$ cat config.mk
export PLATFORM = asap7
export DESIGN_NAME = mem_arbiter
export DESIGN_NICKNAME = d
export VERILOG_FILES = /design/src/rtl/cpu_types_pkg.sv /design/src/rtl/mem_arb_timer.sv /design/src/rtl/mem_arbiter.sv
export SDC_FILE = /design/constraint.sdc
export NUM_CORES = 1
export LEC_CHECK = 0
export ABC_AREA = 1
export BUFFER_PORTS_ARGS = -buffer_cell BUFx2_ASAP7_75t_R
export CAP_MARGIN = 20
export CORE_MARGIN = 0.75
export CORE_UTILIZATION = 45
export CORNER = BC
export CTS_CLUSTER_DIAMETER = 15
export DETAILED_ROUTE_END_ITERATION = 12
export PLACE_DENSITY_LB_ADDON = 0.15
export SLEW_MARGIN = 30
export SYNTH_ARGS = -nofsm -noshare
export SYNTH_HDL_FRONTEND = slang
export SYNTH_SLANG_ARGS = --single-unit
$ cat constraint.sdc
# times in ps, capacitances in fF
create_clock -name CLK -period 180 [get_ports CLK]
set_input_delay 36 -clock CLK [delete_from_list [all_inputs] [get_ports CLK]]
set_output_delay 36 -clock CLK [all_outputs]
set_load 1 [all_outputs]
$ cat src/rtl/cpu_types_pkg.sv
// rtl/cpu_types_pkg.sv - shared types for the memory arbiter
// FSM states, port owner encoding and timeout counter width.
package cpu_types_pkg;
   typedef enum logic [1:0] {IDLE, ACCESS, DONE} arb_state_t;
   typedef enum logic {OWN_I, OWN_D} arb_owner_t;
   localparam int ARB_TIMEOUT_W = 8;
   localparam int WORD_W = 32;
   typedef logic [WORD_W-1:0] word_t;
endpackage

$ cat src/rtl/mem_arb_timer.sv
// rtl/mem_arb_timer.sv - loadable timeout counter with terminal count
// tc flags the cycle on which count reaches limit-1; limit 0 never terminates.
module mem_arb_timer
   import cpu_types_pkg::*;
(
   input  logic                     clk,
   input  logic                     rst_n,
   input  logic                     clear,
   input  logic                     en,
   input  logic                     load,
   input  logic [ARB_TIMEOUT_W-1:0] load_val,
   input  logic [ARB_TIMEOUT_W-1:0] limit,
   output logic                     tc
);
   logic [ARB_TIMEOUT_W-1:0] count;

   always_ff @(posedge clk or negedge rst_n) begin
      if (!rst_n)     count <= '0;
      else if (clear) count <= '0;
      else if (load)  count <= load_val;
      else if (en)    count <= count + 1'b1;
   end

   assign tc = (limit != '0) && (count == limit - 1'b1);
endmodule

$ cat src/rtl/mem_arbiter.sv
// rtl/mem_arbiter.sv - single-RAM arbiter for instruction and data ports
// MEM_ARBITER_STATS_EN enables the completed-access counters.
module mem_arbiter
   import cpu_types_pkg::*;
#(
   parameter int unsigned TIMEOUT = 255,
   parameter int unsigned ADDR_W  = 32
) (
   input  logic              CLK,
   input  logic              nRST,
   input  logic              iREN,
   input  logic [ADDR_W-1:0] iaddr,
   output logic              ihit,
   output logic [ADDR_W-1:0] iload,
   input  logic              dREN,
   input  logic              dWEN,
   input  logic [ADDR_W-1:0] daddr,
   input  logic [ADDR_W-1:0] dstore,
   output logic              dhit,
   output logic [ADDR_W-1:0] dload,
   input  logic              halt,
   output logic              ramREN,
   output logic              ramWEN,
   output logic [ADDR_W-1:0] ramaddr,
   output logic [ADDR_W-1:0] ramstore,
   input  logic [ADDR_W-1:0] ramload,
   input  logic              ram_ready,
   output logic              err,
   output logic [31:0]       stat_iacc,
   output logic [31:0]       stat_dacc
);
   arb_state_t        state, state_next;
   arb_owner_t        owner, last_owner;
   logic              write_q, err_q;
   logic [ADDR_W-1:0] addr_q, store_q, data_q, iload_q, dload_q;
   logic              d_req, i_req, grant_d, in_access, in_done, tmr_tc, dload_upd;

   assign d_req     = dREN | dWEN;
   assign i_req     = iREN & ~halt;
   assign grant_d   = d_req & (~i_req | (last_owner != OWN_D));
   assign in_access = (state == ACCESS);
   assign in_done   = (state == DONE);

   mem_arb_timer u_timer (
      .clk      (CLK),
      .rst_n    (nRST),
      .clear    (state == IDLE),
      .en       (in_access),
      .load     (1'b0),
      .load_val ('0),
      .limit    (ARB_TIMEOUT_W'(TIMEOUT)),
      .tc       (tmr_tc)
   );

   always_ff @(posedge CLK or negedge nRST) begin
      if (!nRST) state <= IDLE;
      else       state <= state_next;
   end

   always_comb begin
      state_next = state;
      case (state)
         IDLE:    if (d_req | i_req)     state_next = ACCESS;
         ACCESS:  if (ram_ready | tmr_tc) state_next = DONE;
         DONE:    state_next = IDLE;
         default: state_next = IDLE;
      endcase
   end

   always_ff @(posedge CLK or negedge nRST) begin
      if (!nRST) begin
         owner      <= OWN_I;
         last_owner <= OWN_I;
         write_q    <= 1'b0;
         err_q      <= 1'b0;
         addr_q     <= '0;
         store_q    <= '0;
         data_q     <= '0;
         iload_q    <= '0;
         dload_q    <= '0;
      end else begin
         if (state == IDLE && (d_req | i_req)) begin
            owner   <= grant_d ? OWN_D : OWN_I;
            write_q <= grant_d & dWEN;
            addr_q  <= grant_d ? daddr : iaddr;
            store_q <= (grant_d & dWEN) ? dstore : '0;
            err_q   <= 1'b0;
         end
         // ready on the terminal cycle still counts as a good access
         if (in_access) begin
            if (ram_ready) begin
               data_q <= write_q ? '0 : ramload;
            end else if (tmr_tc) begin
               data_q <= '0;
               err_q  <= 1'b1;
            end
         end
         if (in_done) begin
            last_owner <= owner;
            if (ihit)      iload_q <= data_q;
            if (dload_upd) dload_q <= data_q;
         end
      end
   end

   assign ihit      = in_done & (owner == OWN_I) & iREN;
   assign dhit      = in_done & (owner == OWN_D) & d_req;
   assign dload_upd = dhit & (~write_q | err_q);
   assign iload     = ihit ? data_q : iload_q;
   assign dload     = dload_upd ? data_q : dload_q;
   assign err       = err_q & (ihit | dhit);
   assign ramREN    = in_access & ~write_q;
   assign ramWEN    = in_access & write_q;
   assign ramaddr   = addr_q;
   assign ramstore  = store_q;

`ifdef MEM_ARBITER_STATS_EN
   logic [31:0] iacc_q, dacc_q;

   always_ff @(posedge CLK or negedge nRST) begin
      if (!nRST) begin
         iacc_q <= '0;
         dacc_q <= '0;
      end else if (in_done) begin
         if (owner == OWN_I) iacc_q <= iacc_q + 32'd1;
         else                dacc_q <= dacc_q + 32'd1;
      end
   end

   assign stat_iacc = iacc_q;
   assign stat_dacc = dacc_q;
`else
   assign stat_iacc = '0;
   assign stat_dacc = '0;
`endif
endmodule

==> impl_metrics.toml, run 1 <==
[critical_path]
r2r_start = "state[1]"
worstSetupStartpoint = "state[1]"
cp-end-kind = "output pin"
ff2ff_path_depth = 9
reg2reg_to = "ramaddr[16]"
critPathCapture = "iload[19]"
r2r_slack_ps = -34
worstPathArrival_ps = 243
cp_data_required_time_ps = 144
startpoint_type = "register"
path_class = "register to output pin"
cp_max_fo = 8

[routing]
drt_iter0_drc = 185
antenna_left = 0
drt_wl_total_mm = 3.462
wire_per_inst_um = 1.821
drt-vias-per-instance = 6.103
num_vias = 11600
dr.pass1.iters = 4
drc = 0

[global_route]
grt_max_degree = 43
overflow = 0
grt_pass1_vias = 11070
grt_pass1_wl_mm = 5.346
track_usage_pct = 11.37

[sta]
tightest_slew_ps = 101.9
fmax_mhz = 3590
hold_viol_final = 0
tns_ps = -8446
skew_ps = 4.290
setup_ws_ps = -98.57
fin_crit_sh_pct = 154.8
setup_viol = 166
min_period_ps = 278.6
slew_viol_final = 0
relSlewSlack_pct = 68.14
rsz0062_at_grt = "yes"

[floorplan]
dieArea_sq_um = 359.3
core_sq_um = 301.4
die_w_um = 18.95
top_level_ports = 332
initial_utilization_pct = 45.49
row_count = 64
fp.dieH_um = 18.95

[synth]
synth_top_cell_area_share_pct = 48.11
yosysWarnings = 1
syn-mean-instance-area_sq_um = 0.1389
yosysSeqAreaShare_pct = 48.11
yosys_most_used_dff = "DFFASRHQNx1"
ys_seq_elements = 174
syn_inst = 987
synth.largest_area_cell = "DFFASRHQNx1"
async_flop_share_pct = 100.0
syn-cell-area_sq_um = 137.1
synth_cell_type_count = 33
ys_top_cells_by_area = "DFFASRHQNx1 48%, OAI21x1 11%, INVx1 6.7%"

[power_and_ir_drop]
ir_drop_mv = 11.12
intPower_mw = 5.489
p_seq_share_pct = 32.8
p_switching_mw = 3.371
p_leak_nw = 105.3
power_density_mw_per_mm2 = 43630
swShare_pct = 38.04
combPwrFrac_pct = 53.2
clkPwrFrac_pct = 14.0

[finish]
final_area_sq_um = 203.1
final_util_pct = 67.38
fin_nets = 1896
fillers = 1568
drive_gt1_share_pct = 41.51
syn_to_final_growth_pct = 48.13
multi_input_area_sq_um = 53.13
regArea_sq_um = 65.96
antenna_cells = 0

[placement]
dp_hpwl_mm = 2.354
place_area_sq_um = 170.7
gp_congestion = 0.5630
portBuffers = 267

[outcome]
status = "complete, but fails checks"
violations = "negative setup slack"

[cts]
clock_latency_ps = 64
cts_tree = "done"
clock-sinks = 174
htree_levels = 4
clkTransAtPathRegs_ps = 16
clk_path_buf_depth = 2
root_buffer = "BUFx4"
numCtsBuffers = 17

[run]
cap_violations = 0

[min_path]
hold_path_class = "primary input to register"
[Yosys cell counts (2+ instances only)]
| cell type | number |
|---|---|
| NAND2x1 | 42 |
| OA21x2 | 3 |
| OAI22x1 | 33 |
| BUFx6f | 18 |
| DFFASRHQNx1 | 174 |
| XOR2x2 | 2 |
| INVx1 | 210 |
| INVx2 | 3 |
| OAI21x1 | 131 |
| BUFx4 | 2 |
| AOI21x1 | 67 |
| AO21x1 | 68 |
| AND2x2 | 36 |
| BUFx4f | 4 |
| NAND2x2 | 3 |
| OR4x1 | 33 |
| BUFx2 | 83 |
| BUFx3 | 10 |
| BUFx12f | 2 |
| NOR2x1 | 50 |
[power groups by stage]
stage / registers (mW) / clock network (mW) / logic [mW]
global route: 2.94 / 1.30 / 4.93
detailed placement: 2.89 / 0 / 3.97
global placement: 2.89 / 0 / 3.94
finish: 2.90 / 1.24 / 4.71
CTS: 2.88 / 1.25 / 4.32
floorplan: 2.83 / 0 / 2.73
[per-stage QoR]
step	setup slack, ps	instances	total power, mW	hold slack [ps]
finish	-98.57	1901	8.860	3.897
CTS	-95.97	1877	8.448	2.407
floorplan	-5.557	1223	5.562	19.10
global placement	-30.15	1599	6.828	38.93
global route	-105.7	1901	9.167	0.9120
detailed placement	-32.24	1599	6.857	38.92
[final cells by class]
type,count,share of cell area (%)
flip-flops and latches,174,32.48
repair buffers,639,27.14
multi-input cells,477,26.16
tie cells,238,5.126
inverters,214,4.724
clock buffers,20,1.946
well taps,128,1.838
clock inverters,11,0.5887
[routing by layer]
layer / track usage (%) / up-vias / share of wire (%) / routed length, um
M2: 25.37 / 6148 / 35 / 1216
M7: 0 / - / 0 / 0
M1: - / 4356 / - / -
M4: 4.599 / 215 / 12 / 413
M3: 22.29 / 882 / 48 / 1679
M5: 3.762 / 0 / 4.4 / 151
M6: 0 / 0 / 0 / 0
[state kept, by name (all words and copies together) (netlist names)]
register	cells
last_owner	1
ramstore	32
write_q	1
state	2
ramaddr	32
iload_q	32
u_timer.count	8
owner	1
data_q	32
err_q	1
dload_q	32
[how the worst min path moves through the flow]
stage                             from            to  slack (ps)  depth (start not counted)
after floorplan                   nRST     data_q[0]          19                          0
after global placement     ramstore[1]   ramstore[1]          39                          1
after detailed placement  ramstore[16]  ramstore[16]          39                          1
after CTS                  ramload[27]    data_q[27]           2                          5
after global routing         dstore[0]   ramstore[0]         0.9                          5
final                       dstore[22]  ramstore[22]           4                          5
[critical path, cell delays in order (launching register included)]
cell and delay, ps:
DFFASRHQNx1 53, INVx5 10, AND4x2 26, BUFx6f 15, BUFx12f 19, NOR2x1 11
AO21x1 17, BUFx2 14
[cells in the final DEF, fill, tap and decap left out, types with 32 or more instances in the layout]
master and n:
AO21x1 68, AOI21x1 67, BUFx2 458, BUFx3 107, BUFx6f 54, DFFASRHQNx1 174, INVx1 206, NAND2x1 39
NOR2x1 45, OAI21x1 131, OAI22x1 33, OR4x1 32, TIEHIx1 174, TIELOx1 64
[timing repair]
action                                  CTS  global route
hold buffers                            227             0
setup buffers                            15            18
pin swaps                                38            12
gates cloned                              5            11
gates resized for setup                  82            93
endpoints found under the setup margin  165           203
hold endpoints to repair                114             0
[cell families (layout without fill, tap and decap cells)]
family	count (synthesis)	after routing	synth area share [%]
AND/OR/NAND/NOR	170	170	11.48
AO/OA/AOI/OAI	305	305	25.31
other	2	238	0.06381
XOR/XNOR	2	2	0.2340
flip-flops	174	174	48.11
buffers and inverters	334	884	14.80
(Power assumes the default switching activity.)
==> inputs of run 2 (changes only) <==
--- a/config.mk
+++ b/config.mk
@@ -8,8 +8,10 @@
 export ABC_AREA = 1
 export BUFFER_PORTS_ARGS = -buffer_cell BUFx2_ASAP7_75t_R
 export CAP_MARGIN = 20
+export CELL_PAD_IN_SITES_DETAIL_PLACEMENT = 0
+export CELL_PAD_IN_SITES_GLOBAL_PLACEMENT = 1
 export CORE_MARGIN = 0.75
-export CORE_UTILIZATION = 45
+export CORE_UTILIZATION = 37
 export CORNER = BC
 export CTS_CLUSTER_DIAMETER = 15
 export DETAILED_ROUTE_END_ITERATION = 12
==> impl_metrics.toml, run 2 (synthesized netlist as in run 1, its figures left out) <==
[global_route]
overflow = 0
grt_pass1_wl_mm = 5.579
grt_pass1_vias = 11120
track_usage_pct = 10.11
grt_max_degree = 34

[finish]
antenna_cells = 0
fillers = 2053
final_cell_mix = "442 x BUFx2, 206 x INVx1, 174 x DFFASRHQNx1, 174 x TIEHIx1, 133 x BUFx3"
drive_gt1_share_pct = 43.06
syn_to_final_growth_pct = 51.32
final_area_sq_um = 207.5
fin_nets = 1918
regArea_sq_um = 65.96
final_common_cell = "BUFx2"
multi_input_area_sq_um = 53.36

[critical_path]
slowest_delay_ps = 52
worstPathArrival_ps = 240
ff2ff_path_depth = 10
startpoint_type = "register"
r2r_start = "state[1]"
crit_buf_inv = 4
path_class = "register to output pin"
cpLargestDelayFamily = "buffers and inverters"
path_cells = "INVx5, AND4x2, BUFx6f, BUFx12f, NOR2x1, AO21x1, BUFx2"
reg2reg_to = "dload_q[14]"
cp_max_fo = 15
critPathSlowestCell = "DFFASRHQNx1"
r2r_slack_ps = -47
cp_data_required_time_ps = 144
cp-end-kind = "output pin"

[sta]
setup_viol = 198
slew_viol_final = 0
rsz0062_at_grt = "yes"
skew_ps = 3.593
setup_ws_ps = -96.45
fin_crit_sh_pct = 153.6
tightest_slew_ps = 81.53
fmax_mhz = 3617
relSlewSlack_pct = 74.52
tns_ps = -7934
hold_viol_final = 0
hold_ws_ps = 3.514
min_period_ps = 276.4

[cts]
clk_path_buf_depth = 2
cts_tree = "done"
clock_latency_ps = 64
clock-sinks = 174
htree_levels = 4
numCtsBuffers = 17
clkTransAtPathRegs_ps = 12
root_buffer = "BUFx4"

[routing]
drt-vias-per-instance = 5.913
drt_wl_total_mm = 3.553
dr.pass1.iters = 3
antenna_left = 0
wire_per_inst_um = 1.834
drt_iter0_drc = 148
drc = 0
num_vias = 11450

[min_path]
hold_path_class = "primary input to asynchronous set/reset pin"

[placement]
place_area_sq_um = 171.3
portBuffers = 267
gp_congestion = 0.5609
dp_hpwl_mm = 2.470

[floorplan]
dieArea_sq_um = 430.5
top_level_ports = 332
initial_utilization_pct = 37.20
core_sq_um = 368.5
fp.dieH_um = 20.75
row_count = 71
die_w_um = 20.75

[power_and_ir_drop]
ir_drop_mv = 11.12
power_density_mw_per_mm2 = 43900
p_leak_nw = 110.6

[outcome]
status = "complete, but fails checks"
violations = "negative setup slack"

[run]
cap_violations = 0
run 2: changes by cell type in the layout (fill, tap and decap cells not counted), sizes merged:
cell     before  now
BUF         659  689
INV         224  217
CKINVDC       1    0
run 2: worst max path at each step:
| stage | from | endpoint | cells past startpoint |
|---|---|---|---|
| after global routing | state[1] | iload[15] | 7 |
| after floorplan | state[1] | err | 7 |
| after global placement | state[1] | iload[7] | 7 |
| final | state[1] | iload[19] | 7 |
| after CTS | state[1] | iload[4] | 7 |
| after detailed placement | state[1] | iload[17] | 7 |
run 2: per-stage QoR:
step	worst slack, ps	utilization [%]	cells	total power, mW
after floorplan	-5.557	-	1223	5.562
after global placement	-26.31	46.48	1619	6.814
after detailed placement	-29.14	46.48	1619	6.830
after CTS	-98.35	55.49	1923	9.035
after global routing	-106.9	56.29	1937	9.458
final	-96.45	56.29	1937	9.108
run 2: repair_timing:
| action | in CTS | in global routing |
|---|---|---|
| cloned | 18 | 5 |
| setup buffers | 29 | 24 |
| hold endpoints to repair | 110 | 0 |
| setup endpoints to repair | 146 | 212 |
| hold buffers | 226 | 0 |
| gates resized for setup | 186 | 56 |
| pin swaps | 44 | 31 |
run 2: worst register-to-register path, stage by stage (launching register included):
cell and delay [ps]:
DFFASRHQNx1 52, INVx5 11, NAND2x2 10, OR4x2 44, BUFx6f 25, BUFx6f 14
BUFx6f 11, BUFx6f 11, BUFx6f 12, BUFx6f 12, OAI21x1 10
run 2: area by class of cell:
type | count | share of cell area (%)
inverter | 214 | 4.652
clock inverter | 3 | 0.1124
multi-input combinational | 477 | 25.72
timing repair buffer | 661 | 28.27
tie | 238 | 5.018
tap | 142 | 1.996
clock buffer | 28 | 2.439
sequential | 174 | 31.79
run 2: per-layer routing:
metal  vias up  global-route usage (%)  wire [um]
M7           -                       0          0
M6           0                       0          0
M5           0                   3.012        140
M4         197                   3.861        352
M3         708                   20.19       1710
M2        6148                   22.60       1349
M1        4400                       -          -
run 2: where the power goes:
part / total (mW) / internal (mW) / switching (mW)
Combinational: 4.90 / 2.62 / 2.28
Sequential: 2.90 / 2.36 / 0.544
Clock: 1.31 / 0.772 / 0.538
Total: 9.11 / 5.75 / 3.36
==> inputs of run 3 (changes only) <==
--- a/config.mk
+++ b/config.mk
@@ -5,7 +5,6 @@
 export SDC_FILE = /design/constraint.sdc
 export NUM_CORES = 1
 export LEC_CHECK = 0
-export ABC_AREA = 1
 export BUFFER_PORTS_ARGS = -buffer_cell BUFx2_ASAP7_75t_R
 export CAP_MARGIN = 20
 export CELL_PAD_IN_SITES_DETAIL_PLACEMENT = 0
==> impl_metrics.toml, run 3 <==
[power_and_ir_drop]
combPwrFrac_pct = 51.2
power_density_mw_per_mm2 = 44820
p_switching_mw = 2.994
p_seq_share_pct = 32.7
p_leak_nw = 106.6
intPower_mw = 5.910
swShare_pct = 33.62
ir_drop_mv = 11.14
clkPwrFrac_pct = 16.0

[sta]
fmax_mhz = 3605
slew_viol_final = 0
setup_ws_ps = -97.39
hold_ws_ps = 2.359
rsz0062_at_grt = "yes"
setup_viol = 151
relSlewSlack_pct = 73.81
skew_ps = 3.610
tns_ps = -8610
min_period_ps = 277.4
hold_viol_final = 0
fin_crit_sh_pct = 154.1
tightest_slew_ps = 83.81

[critical_path]
path_class = "register to output pin"
worstPathArrival_ps = 241
startpoint_type = "register"
cp_max_fo = 13
cp-end-kind = "output pin"
cp_data_required_time_ps = 144

[global_route]
grt_pass1_vias = 10750
overflow = 0
track_usage_pct = 9.986
grt_max_degree = 34
grt_pass1_wl_mm = 5.271

[routing]
drt_wl_total_mm = 3.483
dr.pass1.iters = 4
num_vias = 11290
wire_per_inst_um = 1.919
m2Wirelength_mm = 1.295
wl_m4_um = 335
drt_iter0_drc = 259
drc = 0
drt-vias-per-instance = 6.220
wl_m3_mm = 1.675
antenna_left = 0

[cts]
root_buffer = "BUFx4"
cts_tree = "done"
clk_path_buf_depth = 2
htree_levels = 4
numCtsBuffers = 17
clkTransAtPathRegs_ps = 13
clock-sinks = 174
clock_latency_ps = 64

[floorplan]
row_count = 69
fp.dieH_um = 20.39
dieArea_sq_um = 415.6
die_w_um = 20.39
initial_utilization_pct = 37.59
top_level_ports = 332
core_sq_um = 351.1

[synth]
synth_cell_type_count = 32
async_flop_share_pct = 100.0
synth_top_cell_area_share_pct = 49.97
yosysWarnings = 1
syn-cell-area_sq_um = 132.0
syn_inst = 885
yosys_most_used_dff = "DFFASRHQNx1"
ys_top_cells_by_area = "DFFASRHQNx1 50%, OA21x2 7.7%, AOI21x1 5.8%"
syn-mean-instance-area_sq_um = 0.1491
yosysSeqAreaShare_pct = 49.97
synthMostInstantiatedCell = "DFFASRHQNx1"
synth.largest_area_cell = "DFFASRHQNx1"
synth_commonest_cells = "174 x DFFASRHQNx1, 144 x INVx1, 103 x BUFx2"
ys_seq_elements = 174

[finish]
final_common_cell = "BUFx2"
final_cell_mix = "445 x BUFx2, 174 x DFFASRHQNx1, 174 x TIEHIx1"
multi_input_area_sq_um = 50.13
antenna_cells = 0
fin_nets = 1799
regArea_sq_um = 65.96
fillers = 1914
drive_gt1_share_pct = 52.77
syn_to_final_growth_pct = 50.50

[placement]
dp_hpwl_mm = 2.334
portBuffers = 267
gp_congestion = 0.5489

[run]
cap_violations = 0

[outcome]
status = "complete, but fails checks"
violations = "negative setup slack"

[min_path]
hold_path_class = "primary input to register"
[run 3: changes by cell type after synthesis, moves of 10 or more]
| cell | delta |
|---|---|
| AO21x1 | -63 |
| AO221x1 | +32 |
| AO22x1 | +33 |
| AOI22x1 | +32 |
| BUFx2 | +20 |
| BUFx6f | -10 |
| INVx1 | -66 |
| NAND2x1 | +24 |
| NOR2x1 | -44 |
| OA211x2 | +33 |
| OA21x2 | +97 |
| OAI21x1 | -127 |
| OAI22x1 | -33 |
| OR4x1 | -30 |
[run 3: cells by family (layout without fill, tap and decap cells)]
family	after synthesis	count (layout)	share of synthesized area [%]
AOI/OAI and AO/OA	308	308	27.79
xor gates and xnor gates	2	2	0.2430
buffers and inverters	270	826	13.13
DFF	174	174	49.97
other	2	238	0.06628
and+or+nand+nor	129	129	8.793
[run 3: power groups by stage]
| stage | registers (mW) | logic (mW) | clock network [mW] |
|---|---|---|---|
| 2_1_floorplan | 2.88 | 2.72 | 0 |
| 3_3_place_gp | 2.92 | 3.93 | 0 |
| 3_5_place_dp | 2.92 | 3.94 | 0 |
| 4_1_cts | 2.90 | 4.31 | 1.44 |
| 5_1_grt | 2.95 | 4.79 | 1.49 |
| 6_report | 2.91 | 4.56 | 1.43 |
[run 3: repair_timing]
action                     4_1_cts  5_1_grt
hold buffers                   225        0
pin swaps                       33       13
resized for setup               88       75
setup endpoints to repair      227      216
hold endpoints to repair       124        0
setup buffers                   17       25
cloned                           7        9
[run 3: worst paths after layout]
path | startpoint | end | slack, ps | cells after the start
max | state[0] | dload[5] | -97 | 6
min | daddr[22] | ramaddr[22] | 2 | 4
max reg2reg | state[0] | data_q[16] | -54 | 12
min reg2reg | ramaddr[10] | ramaddr[10] | 38 | 1
max in group asynchronous | nRST | data_q[20] | 106 | 4
min in group asynchronous | nRST | dload_q[0] | 9 | 3
[run 3: critical path, cell delays in order (launching register included)]
cell and delay, ps:
DFFASRHQNx1 51, INVx4 7, OR4x2 41, NOR2x2 19, BUFx4f 25, AOI21x1 12
BUFx3 15
[run 3: cell type report]
class                   count  share of cell area, %
flip-flops and latches    174                  33.20
repair buffers            648                  28.07
clock buffers              27                  2.752
tie cells                 238                  5.240
inverters                 146                  3.266
clock inverters             5                 0.2128
well taps                 138                  2.026
multi-input cells         439                  25.23
[run 3: stage by stage]
step / setup WS [ps] / area, sq um / utilization [%] / instances / power, mW
4_1_cts: -98.89 / 192.5 / 54.84 / 1784 / 8.654
3_5_place_dp: -42.91 / 165.5 / 47.14 / 1504 / 6.864
5_1_grt: -106.0 / 198.7 / 56.58 / 1815 / 9.229
6_report: -97.39 / 198.7 / 56.58 / 1815 / 8.904
2_1_floorplan: -27.07 / 142.9 / - / 1121 / 5.604
3_3_place_gp: -40.75 / 165.5 / 47.14 / 1504 / 6.850
[run 3: per-layer routing]
metal / up-vias / share of wire, % / track usage, %
M7: - / 0 / 0
M6: 0 / 0 / 0
M5: 0 / 5.1 / 3.586
M4: 212 / 9.6 / 3.227
M3: 699 / 48 / 19.91
M2: 6163 / 37 / 22.43
M1: 4216 / - / -
